$ cat config.mk
export PLATFORM = asap7
export DESIGN_NAME = gcd_req_scheduler
export DESIGN_NICKNAME = d
export VERILOG_FILES = /design/src/rtl/gcd_sched_pkg.sv /design/src/rtl/gcd_sub_core.sv /design/src/rtl/gcd_req_scheduler.sv
export SDC_FILE = /design/constraint.sdc
export NUM_CORES = 1
export LEC_CHECK = 0
export BUFFER_PORTS_ARGS = -buffer_cell BUFx2_ASAP7_75t_R
export CAP_MARGIN = 20
export CORE_MARGIN = 0.75
export CORE_UTILIZATION = 45
export CORNER = TC
export DETAILED_ROUTE_END_ITERATION = 12
export PLACE_DENSITY = 0.7
export SYNTH_ARGS = -nofsm -noshare
export SYNTH_HDL_FRONTEND = slang
export SYNTH_SLANG_ARGS = --single-unit
$ cat constraint.sdc
# times in ps, capacitances in fF
create_clock -name clk -period 470 [get_ports clk]
set_input_delay 23.5 -clock clk [delete_from_list [all_inputs] [get_ports clk]]
set_output_delay 23.5 -clock clk [all_outputs]
set_load 2 [all_outputs]
$ cat src/rtl/gcd_sched_pkg.sv
// Shared types and defaults for the GCD request scheduler.
// Latency: none (declarations only).
// Backpressure: none (declarations only).
package gcd_sched_pkg;

    localparam int STATE_W      = 2;
    localparam int DEF_NREQ     = 4;
    localparam int DEF_W        = 32;
    localparam int DEF_MAX_ITER = 64;

    typedef enum logic [STATE_W-1:0] {
        IDLE = 2'd0,
        RUN  = 2'd1,
        DONE = 2'd2
    } state_t;

endpackage

$ cat src/rtl/gcd_sub_core.sv
// Subtractive-Euclid datapath: x/y registers, one subtract step per cycle.
// Latency: load takes effect next cycle; done/result are combinational on x/y.
// Backpressure: none; the controller decides when to load and when to step.
//
// Ports:
//   clk, rst        clock, synchronous active-high reset
//   load, a, b      capture a new operand pair
//   step            perform one subtraction (larger minus smaller)
//   done            x==0 || y==0 || x==y
//   result          x|y, equal to the gcd once done is high
module gcd_sub_core
    import gcd_sched_pkg::*;
#(
    parameter int W = DEF_W
) (
    input  logic         clk,
    input  logic         rst,
    input  logic         load,
    input  logic         step,
    input  logic [W-1:0] a,
    input  logic [W-1:0] b,
    output logic         done,
    output logic [W-1:0] result
);

    logic [W-1:0] x;
    logic [W-1:0] y;

    always_ff @(posedge clk) begin
        if (rst) begin
            x <= '0;
            y <= '0;
        end else if (load) begin
            x <= a;
            y <= b;
        end else if (step) begin
            // Magnitude compare first, so the subtraction never wraps.
            if (x > y) begin
                x <= x - y;
            end else begin
                y <= y - x;
            end
        end
    end

    assign done   = (x == '0) || (y == '0) || (x == y);
    // With one operand zero this yields the other; with x==y it yields x.
    assign result = x | y;

endmodule

$ cat src/rtl/gcd_req_scheduler.sv
// Round-robin shares one iterative GCD engine among NREQ requesters, tagged result out.
// Latency: accept at T, rsp_valid at T+2+S (S subtract steps); limited to T+MAX_ITER+1 with GCD_ITER_LIMIT_EN.
// Backpressure: one operation in flight; no request is accepted until the result handshakes.
//
// Ports:
//   clk, rst                   clock, synchronous active-high reset
//   req_valid/req_ready        per-requester handshake, at most one ready bit high
//   req_a, req_b               packed operands, slice i = [i*W +: W]
//   rsp_valid/rsp_ready        result handshake
//   rsp_data, rsp_id, rsp_err  gcd, originating requester, iteration-limit flag
//   busy                       high while an operation is running or awaiting handshake
// Build option: define GCD_ITER_LIMIT_EN to abort after MAX_ITER RUN cycles with rsp_err=1.
module gcd_req_scheduler
    import gcd_sched_pkg::*;
#(
    parameter  int NREQ     = DEF_NREQ,
    parameter  int W        = DEF_W,
    parameter  int MAX_ITER = DEF_MAX_ITER,
    localparam int IDW      = $clog2(NREQ)
) (
    input  logic            clk,
    input  logic            rst,
    input  logic [NREQ-1:0] req_valid,
    output logic [NREQ-1:0] req_ready,
    input  logic [NREQ*W-1:0] req_a,
    input  logic [NREQ*W-1:0] req_b,
    output logic            rsp_valid,
    input  logic            rsp_ready,
    output logic [W-1:0]    rsp_data,
    output logic [IDW-1:0]  rsp_id,
    output logic            rsp_err,
    output logic            busy
);

    state_t         state_q;
    state_t         state_d;
    logic [IDW-1:0] rr_ptr_q;
    logic [IDW-1:0] id_q;
    logic [W-1:0]   rsp_data_q;

    logic [IDW-1:0] grant;
    logic           grant_vld;
    logic           accept;
    logic           step;
    logic           finish;
    logic           err_fin;
    logic           core_done;
    logic [W-1:0]   core_result;
    logic [W-1:0]   a_sel;
    logic [W-1:0]   b_sel;
    int             idx;

    // First valid requester at or above rr_ptr, wrapping at NREQ.
    always_comb begin
        grant     = '0;
        grant_vld = 1'b0;
        idx       = 0;
        for (int k = 0; k < NREQ; k++) begin
            idx = int'(rr_ptr_q) + k;
            if (idx >= NREQ) begin
                idx = idx - NREQ;
            end
            if (!grant_vld && req_valid[idx]) begin
                grant_vld = 1'b1;
                grant     = IDW'(idx);
            end
        end
    end

    assign a_sel = req_a[int'(grant)*W +: W];
    assign b_sel = req_b[int'(grant)*W +: W];

    // Ready is suppressed while rst is high so nothing transfers during reset.
    assign accept    = (state_q == IDLE) && grant_vld && !rst;
    assign req_ready = accept ? (NREQ'(1) << grant) : '0;

`ifdef GCD_ITER_LIMIT_EN
    localparam int ITW = $clog2(MAX_ITER) + 1;
    logic [ITW-1:0] iter_cnt;
    logic           rsp_err_q;

    always_ff @(posedge clk) begin
        if (rst || accept) begin
            iter_cnt <= '0;
        end else if (state_q == RUN) begin
            iter_cnt <= iter_cnt + 1'b1;
        end
    end

    always_ff @(posedge clk) begin
        if (rst) begin
            rsp_err_q <= 1'b0;
        end else if (finish) begin
            rsp_err_q <= err_fin;
        end
    end

    assign rsp_err = rsp_err_q;
`else
    assign rsp_err = 1'b0;
`endif

    always_comb begin
        state_d = state_q;
        step    = 1'b0;
        finish  = 1'b0;
        err_fin = 1'b0;
        case (state_q)
            IDLE: begin
                if (accept) begin
                    state_d = RUN;
                end
            end
            RUN: begin
                if (core_done) begin
                    finish  = 1'b1;
                    state_d = DONE;
                end
`ifdef GCD_ITER_LIMIT_EN
                else if (iter_cnt == ITW'(MAX_ITER - 1)) begin
                    finish  = 1'b1;
                    err_fin = 1'b1;
                    state_d = DONE;
                end
`endif
                else begin
                    step = 1'b1;
                end
            end
            DONE: begin
                if (rsp_ready) begin
                    state_d = IDLE;
                end
            end
            default: state_d = IDLE;
        endcase
    end

    always_ff @(posedge clk) begin
        if (rst) begin
            state_q    <= IDLE;
            rr_ptr_q   <= '0;
            id_q       <= '0;
            rsp_data_q <= '0;
        end else begin
            state_q <= state_d;
            if (accept) begin
                id_q <= grant;
            end
            if (finish) begin
                rsp_data_q <= err_fin ? '0 : core_result;
            end
            if ((state_q == DONE) && rsp_ready) begin
                rr_ptr_q <= (id_q == IDW'(NREQ - 1)) ? '0 : id_q + 1'b1;
            end
        end
    end

    gcd_sub_core #(.W(W)) u_core (
        .clk    (clk),
        .rst    (rst),
        .load   (accept),
        .step   (step),
        .a      (a_sel),
        .b      (b_sel),
        .done   (core_done),
        .result (core_result)
    );

    assign rsp_valid = (state_q == DONE);
    assign rsp_data  = rsp_data_q;
    assign rsp_id    = id_q;
    assign busy      = (state_q != IDLE);

endmodule

==> metrics.csv, run 1 <==
stage;metric;value;unit
outcome;status;finished, final reports clean;
sta;slew_viol_final;0;
setup_path;crit_buf_inv;1;
route;drc;0;
clock_network;cts_buffer_depth;2;
final_layout;diodes;0;
route;wl_m3;2550;µm
final_layout;drive_above_1_share;52.5;%
sta;timing.fmax;2220;MHz
yosys;synthTopCellsByCount;149 x AND2x2, 142 x AO21x1, 116 x INVx1;
power_and_ir_drop;peakVddDrop;5.94;mV
setup_path;worstReg2RegEnd;u_core.x[27];
final_layout;regArea;29.7;µm²
setup_path;crit_end;u_core.x[27];
floorplanning;chipWidth;20.5;µm
setup_path;setup.worst_path.class;register to register;
clock_network;clk_latency;72;ps
power_and_ir_drop;p_leak;160;nW
yosys;ys_seq_elements;102;
floorplanning;die_height;20.5;µm
setup_path;crit_fanout;13;
final_layout;multiInputGateArea;120;µm²
clock_network;cts_setup_buffers;0;
floorplanning;die_area;421;µm²
setup_path;critical_path.top_delay_family;simple AND/OR/NAND/NOR gates;
clock_network;cts_hold_buffers;11;
sta;hold_violations;0;
setup_path;ff2ff_path_depth;10;
sta;fin_crit_sh;96.0;%
route;viasPerCell;8.75;
yosys;synth_flop_cell;DFFHQNx1;
setup_path;rrSetupSlack;19;ps
route;firstDrtPassIters;4;
place;placed_cell_area;186;µm²
route;ant_nets;0;
yosys;async_flop_share;0;%
yosys;yosysMostFrequentCell;AND2x2;
clock_network;cts-root-buf;BUFx4;
yosys;yosys_warnings;1;
grt;grt_overflow;0;
setup_path;cp.required;538;ps
grt;grt_pass1_wl;8040;µm
sta;tightest_slew;202;ps
yosys;avgSynthCellArea;0.119;µm²
yosys;synth.distinct_cells;46;
setup_path;endpoint_kind;register;
power_and_ir_drop;power_density;20300;mW/mm²
route;m2_length;1890;µm
yosys;yosysSeqAreaShare;18.3;%
final_layout;syn2layout_area_growth;16.0;%
grt;track_usage;15.2;%
clock_network;numCtsBuffers;9;
clock_network;cts_tree;built;
clock_network;cts.sinks;102;
route;drt-initial-drc-count;438;
route;dr_wl_m4;874;µm
sta;slew_headroom;36.9;%
setup_path;max_stage_delay;78;ps
grt;grt_pass1_vias;14100;
sta;fin_crit;451;ps
final_layout;finish.instance_area;189;µm²
place;port_buffers;302;
hold_path;hp-class;primary input to register;
final_layout;final_cells;1796;
grt;grt_max_degree;65;
final_layout;layout.nets;1916;
sta;rsz0062_at_grt;no;
yosys;yosys.area.top_type;DFFHQNx1;
place;dp_cells;1768;
yosys;synth_area_leaders;DFFHQNx1 18%, AND2x2 8.0%, AO21x1 7.6%;
place;place_hpwl;4440;µm
setup_path;r2r_start;u_core.x[20];
setup_path;setup.worst_path.start;u_core.x[20];
route;num_vias;15700;
final_layout;fill_cells;1952;
yosys;synth_top_area_share;18.3;%
setup_path;arrival;520;ps
setup_path;crit_chain;XNOR2x1 > AND4x2 > AND3x4 > AND3x2 > AND5x2 > NOR2x2 > AO21x2 > BUFx3 > OA21x2 > OA31x2;
setup_path;start_kind;register;
setup_path;worst-path-stages;10;
sta;setup_violations;0;
yosys;synth_area;163;µm²
route;avgRoutedWirePerCell;3.08;µm
floorplanning;io_pins;304;
clock_network;cts_resized;0;
floorplanning;row_count;70;
sta;final.setup.tns;0;ps
floorplanning;start_util;45.3;%
yosys;synthCells;1366;
floorplanning;coreArea;359;µm²
route;routed_wl;5530;µm
sta;fin_skew;6.43;ps
sta;worst_hold_slack;3.33;ps
run;maxCapViolations;0;
clock_network;h-tree-depth;3;
yosys;synth_nets;1631;
place;place_congestion;0.652;
clock_network;clkSlewWorstSetupHoldPaths;33;ps
setup_path;slowest_stage;DFFHQNx1;
-- sequential cells by signal, indices dropped and copies added (netlist names) --
signal	flops
rsp_data	32
u_core.y	32
u_core.x	32
state_q	2
rr_ptr_q	2
rsp_id	2
-- where the power goes --
part	leakage, nW	internal, mW	switching [mW]
sequential	22.8	0.403	0.107
combinational	135	1.64	1.54
clock	2.06	0.0560	0.0973
-- per-stage QoR --
stage,utilization [%],setup slack (ps),total power [mW]
after CTS,52.6,23.8,3.78
after global routing,52.6,8.59,3.93
final,52.6,18.6,3.85
after floorplan,-,44.7,3.18
after global placement,51.9,34.3,3.62
after detailed placement,51.9,29.9,3.63
-- worst register-to-register path: cells and delay by family (launching register included) --
| family | cells | stage delay, ps |
|---|---|---|
| AOI/OAI and AO/OA | 3 | 101 |
| xor gates and xnor gates | 1 | 41 |
| buffers and inverters | 1 | 42 |
| DFF | 1 | 78 |
| and+or+nand+nor | 5 | 186 |
-- cell type report --
type,count,share of cell area [%]
Clock buffer,13,0.733
Clock inverter,3,0.170
Inverter,116,2.69
Multi-Input combinational cell,1044,63.3
Sequential cell,102,15.7
Tap cell,140,2.16
Tie cell,1,0.0231
Timing Repair Buffer,377,15.2
-- worst min path at each step --
stage | slack [ps] | from | endpoint | cells after the start
after CTS | 0.5 | req_a[127] | u_core.x[31] | 3
after detailed placement | 58 | rsp_data[8] | rsp_data[8] | 1
after global placement | 59 | rsp_data[19] | rsp_data[19] | 1
final | 3 | req_a[39] | u_core.x[7] | 3
after floorplan | 36 | rsp_ready | state_q[1] | 2
after global routing | 0.8 | req_a[39] | u_core.x[7] | 3
-- cell families after synthesis --
family	share of synthesized area, %
AO/OA/AOI/OAI	40.3
XOR/XNOR	8.20
adder cells (fa/ha/maj)	1.54
buffers and inverters	8.29
flip-flops	18.3
other	0.0268
AND/OR/NAND/NOR	23.4
-- metal layers --
metal	share of wire [%]	global-route usage, %	vias up
M3	46	30.1	1592
M1	-	-	5627
M6	0.054	0	0
M5	3.7	3.78	4
M2	34	34.0	8246
M4	16	6.44	245
M7	0	0	-
-- cells in the final DEF (no fill, tap or decap), types with 39 or more instances in the layout --
cell,n
BUFx3,57
XNOR2x2,41
AND3x1,64
AO221x1,53
INVx1,115
OA211x2,85
BUFx2,316
AOI211x1,40
NAND2x1,75
XOR2x2,39
AND2x2,149
AO21x1,142
DFFHQNx1,102
OA21x2,58
Note: power is estimated with default switching activity, not from simulation.
==> inputs of run 2 (changes only) <==
Settings changed: GPL_TIMING_DRIVEN from default to 0, PLACE_DENSITY 0.7 to 0.69, SYNTH_HIERARCHICAL from default to 1, SYNTH_MINIMUM_KEEP_SIZE from default to 0.
==> metrics.csv, run 2 <==
stage;metric;value;unit
clock_network;cts_tree;built;
sta;slew_headroom;69.3;%
floorplanning;io_pins;304;
setup_path;cp.required;530;ps
sta;tightest_slew;98.3;ps
place;pre_cts_slack;-47.2;ps
clock_network;cts.sinks;102;
yosys;synth_comb_area_leader;simple AND/OR/NAND/NOR gates;
place;place_hpwl;5040;µm
sta;slew_viol_final;0;
final_layout;final_core_util;56.3;%
power_and_ir_drop;power_density;21100;mW/mm²
clock_network;cts_buffer_depth;2;
sta;setup_ws;4.16;ps
yosys;synth_fa_ha_area_share;1.99;%
yosys;synth_top_area_share;17.3;%
setup_path;setup.worst_path.class;register to register;
run;maxCapViolations;0;
route;firstDrtPassIters;5;
route;ant_nets;0;
yosys;synth-compound-area-share;24.5;%
yosys;synthCells;1520;
place;dp_cells;1966;
final_layout;layout.nets;2225;
power_and_ir_drop;peakVddDrop;8.49;mV
floorplanning;coreArea;380;µm²
sta;worst_hold_slack;2.25;ps
final_layout;drive_above_1_share;50.9;%
floorplanning;start_util;45.3;%
clock_network;numCtsBuffers;9;
final_layout;fill_cells;2152;
sta;fin_skew;7.94;ps
route;drc;0;
yosys;synth_nets;1785;
final_layout;layout_common_cells;381 x BUFx2, 296 x AND3x1, 130 x BUFx3, 126 x INVx1, 116 x NAND2x1;
yosys;yosys_warnings;33;
outcome;status;finished, final reports clean;
route;num_vias;18000;
yosys;synth-simple-area-share;37.9;%
sta;hold_violations;0;
route;viasPerCell;8.53;
final_layout;final_common_cell;BUFx2;
grt;track_usage;16.3;%
yosys;async_flop_share;0;%
hold_path;hp-class;primary input to register;
setup_path;start_kind;register;
setup_path;arrival;526;ps
clock_network;clkSlewWorstSetupHoldPaths;36;ps
route;avgRoutedWirePerCell;3.00;µm
place;placed_cell_area;198;µm²
yosys;synth_area_leaders;DFFHQNx1 17%, AND3x1 15%, NAND2x1 5.9%;
route;routed_wl;6330;µm
place;place_congestion;0.653;
final_layout;finish.instance_area;214;µm²
setup_path;crit_fanout;6;
floorplanning;die_height;21.1;µm
sta;fin_crit;466;ps
grt;grt_pass1_wl;8740;µm
yosys;synth_flop_cell;DFFHQNx1;
yosys;avgSynthCellArea;0.113;µm²
yosys;synth_area;172;µm²
yosys;yosysMostFrequentCell;AND3x1;
floorplanning;row_count;72;
grt;grt_max_degree;18;
final_layout;diodes;0;
sta;timing.fmax;2150;MHz
yosys;yosysSeqAreaShare;17.3;%
clock_network;clk_latency;75;ps
yosys;ys_seq_elements;102;
route;drt-initial-drc-count;585;
clock_network;h-tree-depth;3;
grt;grt_overflow;0;
sta;setup_violations;0;
sta;fin_crit_sh;99.1;%
floorplanning;die_area;443;µm²
sta;rsz0062_at_grt;yes;
yosys;yosys.area.top_type;DFFHQNx1;
yosys;synth.distinct_cells;47;
final_layout;final_cells;2109;
setup_path;endpoint_kind;register;
grt;grt_pass1_vias;15200;
place;port_buffers;302;
final_layout;syn2layout_area_growth;24.4;%
yosys;synthTopCellsByCount;296 x AND3x1, 129 x INVx1, 116 x NAND2x1;
clock_network;cts-root-buf;BUFx4;
power_and_ir_drop;p_leak;206;nW
yosys;synth_xor_area_share;8.41;%
floorplanning;chipWidth;21.1;µm
-- run 2: cell count changes after synthesis, sizes merged, moves of 19 or more --
| cell | change |
|---|---|
| AND3 | +230 |
| AO21 | -70 |
| OR4 | +63 |
| NAND2 | +42 |
| AOI211 | -36 |
| AND2 | -33 |
| AO221 | -26 |
| BUF | +25 |
| AO32 | -19 |
-- run 2: logic make-up after synthesis --
logic type	Yosys count
AOI/OAI and AO/OA	342
xor gates and xnor gates	90
adders and majority gates	25
buffers and inverters	257
DFF	102
other	1
and+or+nand+nor	703
-- run 2: layout make-up --
| class | count | area (µm²) | area share, % |
|---|---|---|---|
| Multi-Input combinational cell | 1161 | 126 | 58.7 |
| Timing Repair Buffer | 428 | 33.2 | 15.5 |
| Clock inverter | 3 | 0.714 | 0.334 |
| Tap cell | 144 | 4.20 | 1.96 |
| Tie cell | 1 | 0.0437 | 0.0204 |
| Inverter | 129 | 5.69 | 2.66 |
| Clock buffer | 13 | 2.03 | 0.946 |
| Sequential cell | 102 | 30.0 | 14.0 |
| Buffer | 128 | 12.5 | 5.82 |
-- run 2: where the power goes --
group | leakage, nW | total (mW) | switching [mW] | internal (mW)
Sequential | 23.8 | 0.492 | 0.0762 | 0.416
Clock | 3.14 | 0.187 | 0.0981 | 0.0887
Combinational | 179 | 3.85 | 1.78 | 2.07
-- run 2: final timing paths --
path | startpoint | endpoint | slack (ps) | cells past startpoint
hold reg to reg | rsp_data[30] | rsp_data[30] | 82 | 2
hold / removal | rst | state_q[0] | 2 | 4
setup reg to reg | u_core/x[20] | u_core/x[26] | 4 | 15
setup / recovery | u_core/x[20] | u_core/x[26] | 4 | 15
-- run 2: stage by stage --
| step | setup TNS [ps] | total power, mW |
|---|---|---|
| after CTS | 0 | 4.20 |
| final | 0 | 4.53 |
| after floorplan | 0 | 3.45 |
| after detailed placement | -1540 | 3.91 |
| after global placement | -1379 | 3.91 |
| after global routing | -4.42 | 4.62 |
-- run 2: what timing repair did --
action / in CTS / in global routing
pin swaps: 14 / 25
gates cloned: 2 / 0
hold endpoints to repair: 4 / 0
setup buffers: 24 / 97
hold buffers: 4 / 0
gates resized for setup: 27 / 34
endpoints found under the setup margin: 78 / 43
-- run 2: worst max-delay path, stage by stage (launching register included) --
cell and delay (ps):
DFFHQNx1 59, BUFx6f 24, XNOR2x2 36, AND4x2 41, AND2x4 24, AND4x1 33
OR3x1 23, OR3x1 25, INVx2 13, INVx2 10, NOR2x1 11, OA31x2 39
BUFx6f 26, OR3x1 29, OA211x2 41, NOR2x2 10
-- run 2: per-layer routing --
| layer | track usage (%) | vias up | routed length (µm) |
|---|---|---|---|
| M7 | 0 | - | 0 |
| M6 | 0 | 0 | 2 |
| M5 | 4.93 | 4 | 385 |
| M4 | 5.28 | 351 | 989 |
| M3 | 31.7 | 1885 | 2880 |
| M2 | 37.8 | 9386 | 2080 |
| M1 | - | 6373 | - |
==> inputs of run 3 (changes only) <==
Settings changed: CTS_BUF_LIST from default to BUFx8_ASAP7_75t_R, PLACE_DENSITY 0.69 to 0.72.
Clock period 470 ps to 400 ps, I/O delays scaled along.
==> metrics.csv, run 3 (same netlist as run 2, synthesis figures left out) <==
stage;metric;value;unit
setup_path;start_kind;register;
sta;timing.fmax;2230;MHz
setup_path;crit_fanout;6;
grt;grt_pass1_wl;9120;µm
place;port_buffers;302;
clock_network;cts_tree;built;
clock_network;cts-root-buf;BUFx8;
clock_network;cts.sinks;102;
final_layout;final_common_cell;BUFx2;
sta;fin_skew;5.10;ps
floorplanning;die_height;21.1;µm
clock_network;clk_latency;61;ps
clock_network;cts_buffer_depth;2;
place;place_hpwl;4960;µm
hold_path;hp-class;primary input to register;
power_and_ir_drop;p_leak;213;nW
clock_network;h-tree-depth;3;
clock_network;clkSlewWorstSetupHoldPaths;22;ps
sta;final.setup.tns;-1936;ps
sta;fin_crit;449;ps
floorplanning;start_util;45.3;%
floorplanning;chipWidth;21.1;µm
place;dp_cells;1966;
setup_path;setup.worst_path.class;register to register;
final_layout;syn2layout_area_growth;26.6;%
sta;hold_violations;0;
setup_path;cp.required;447;ps
power_and_ir_drop;power_density;25300;mW/mm²
power_and_ir_drop;peakVddDrop;12.0;mV
sta;rsz0062_at_grt;yes;
route;viasPerCell;8.59;
sta;slew_headroom;69.4;%
route;drt-initial-drc-count;592;
place;placed_cell_area;199;µm²
clock_network;numCtsBuffers;9;
sta;worst_hold_slack;11.7;ps
final_layout;drive_above_1_share;51.8;%
final_layout;layout.nets;2237;
route;num_vias;18200;
grt;grt_overflow;0;
sta;setup_violations;64;
sta;tightest_slew;98.0;ps
final_layout;diodes;0;
setup_path;endpoint_kind;register;
outcome;status;complete, but fails checks;
route;ant_nets;0;
final_layout;finish.instance_area;218;µm²
route;firstDrtPassIters;6;
sta;setup_ws;-48.7;ps
floorplanning;coreArea;380;µm²
route;drc;0;
grt;track_usage;17.0;%
floorplanning;io_pins;304;
setup_path;arrival;496;ps
grt;grt_pass1_vias;15800;
place;place_congestion;0.645;
route;avgRoutedWirePerCell;3.07;µm
floorplanning;die_area;443;µm²
run;maxCapViolations;0;
outcome;violations;negative setup slack;
floorplanning;row_count;72;
place;pre_cts_slack;-90.9;ps
route;routed_wl;6510;µm
grt;grt_max_degree;20;
sta;slew_viol_final;0;
sta;fin_crit_sh;112;%
final_layout;layout_common_cells;375 x BUFx2, 295 x AND3x1, 128 x BUFx3, 121 x INVx1, 115 x NAND2x1;
final_layout;final_cells;2121;
[run 3: changes by cell type in the layout (fill, tap and decap cells not counted), moves of 3 or more]
cell / delta
BUFx2: -6
AO22x2: +3
INVx2: +5
BUFx8: +9
AO22x1: -3
INVx1: -5
BUFx6f: +10
BUFx12f: +6
BUFx4: -9
[run 3: repair_timing]
item	4_1_cts	5_1_grt
resized for setup	92	23
setup buffers	120	14
endpoints found under the hold margin	2	0
hold buffers	3	0
gates cloned	7	0
endpoints found under the setup margin	97	92
pin swaps	57	36
[run 3: final cells by class]
| cell class | instances | area (µm²) |
|---|---|---|
| Buffer | 125 | 12.9 |
| Fill cell | 2004 | 162 |
| Timing Repair Buffer | 443 | 35.6 |
| Clock buffer | 9 | 1.57 |
| Tap cell | 144 | 4.20 |
| Multi-Input combinational cell | 1161 | 126 |
| Clock inverter | 7 | 1.21 |
| Inverter | 129 | 5.77 |
| Tie cell | 1 | 0.0437 |
| Sequential cell | 102 | 30.0 |
[run 3: metal layers]
layer	share of wire, %	track usage, %	routed length (µm)
M3	45	33.2	2960
M7	0	0	0
M5	6.5	5.72	425
M4	16	6.13	1020
M6	0.14	0.0145	9
M2	32	38.0	2090
[run 3: where the power goes]
group,switching [mW],internal [mW]
logic,2.20,2.53
registers,0.0668,0.489
clock network,0.129,0.0894
[run 3: through the flow]
step                      utilization (%)  power, mW
after global placement               52.3       4.59
after CTS                            56.9       5.33
after floorplan                         -       4.07
final                                57.3       5.50
after detailed placement             52.3       4.60
after global routing                 57.3       5.59
[run 3: worst max-delay path: stages, from the launching register on]
cell and delay (ps):
DFFHQNx1 55, BUFx6f 19, BUFx3 23, AND4x1 31, AND5x1 47, AND4x1 33, OR3x1 20, OR3x1 22
INVx2 11, INVx2 11, NOR2x1 10, OA31x2 41, BUFx6f 31, OR3x1 28, OA211x2 39, NOR2x2 10
[run 3: final timing paths]
kind / to / depth (start not counted) / startpoint / slack, ps
max reg2reg: u_core/x[22] / 15 / u_core/y[7] / -49
max: u_core/x[22] / 15 / u_core/y[7] / -49
min: state_q[1] / 4 / rsp_ready / 12
min reg2reg: state_q[1] / 2 / state_q[1] / 79
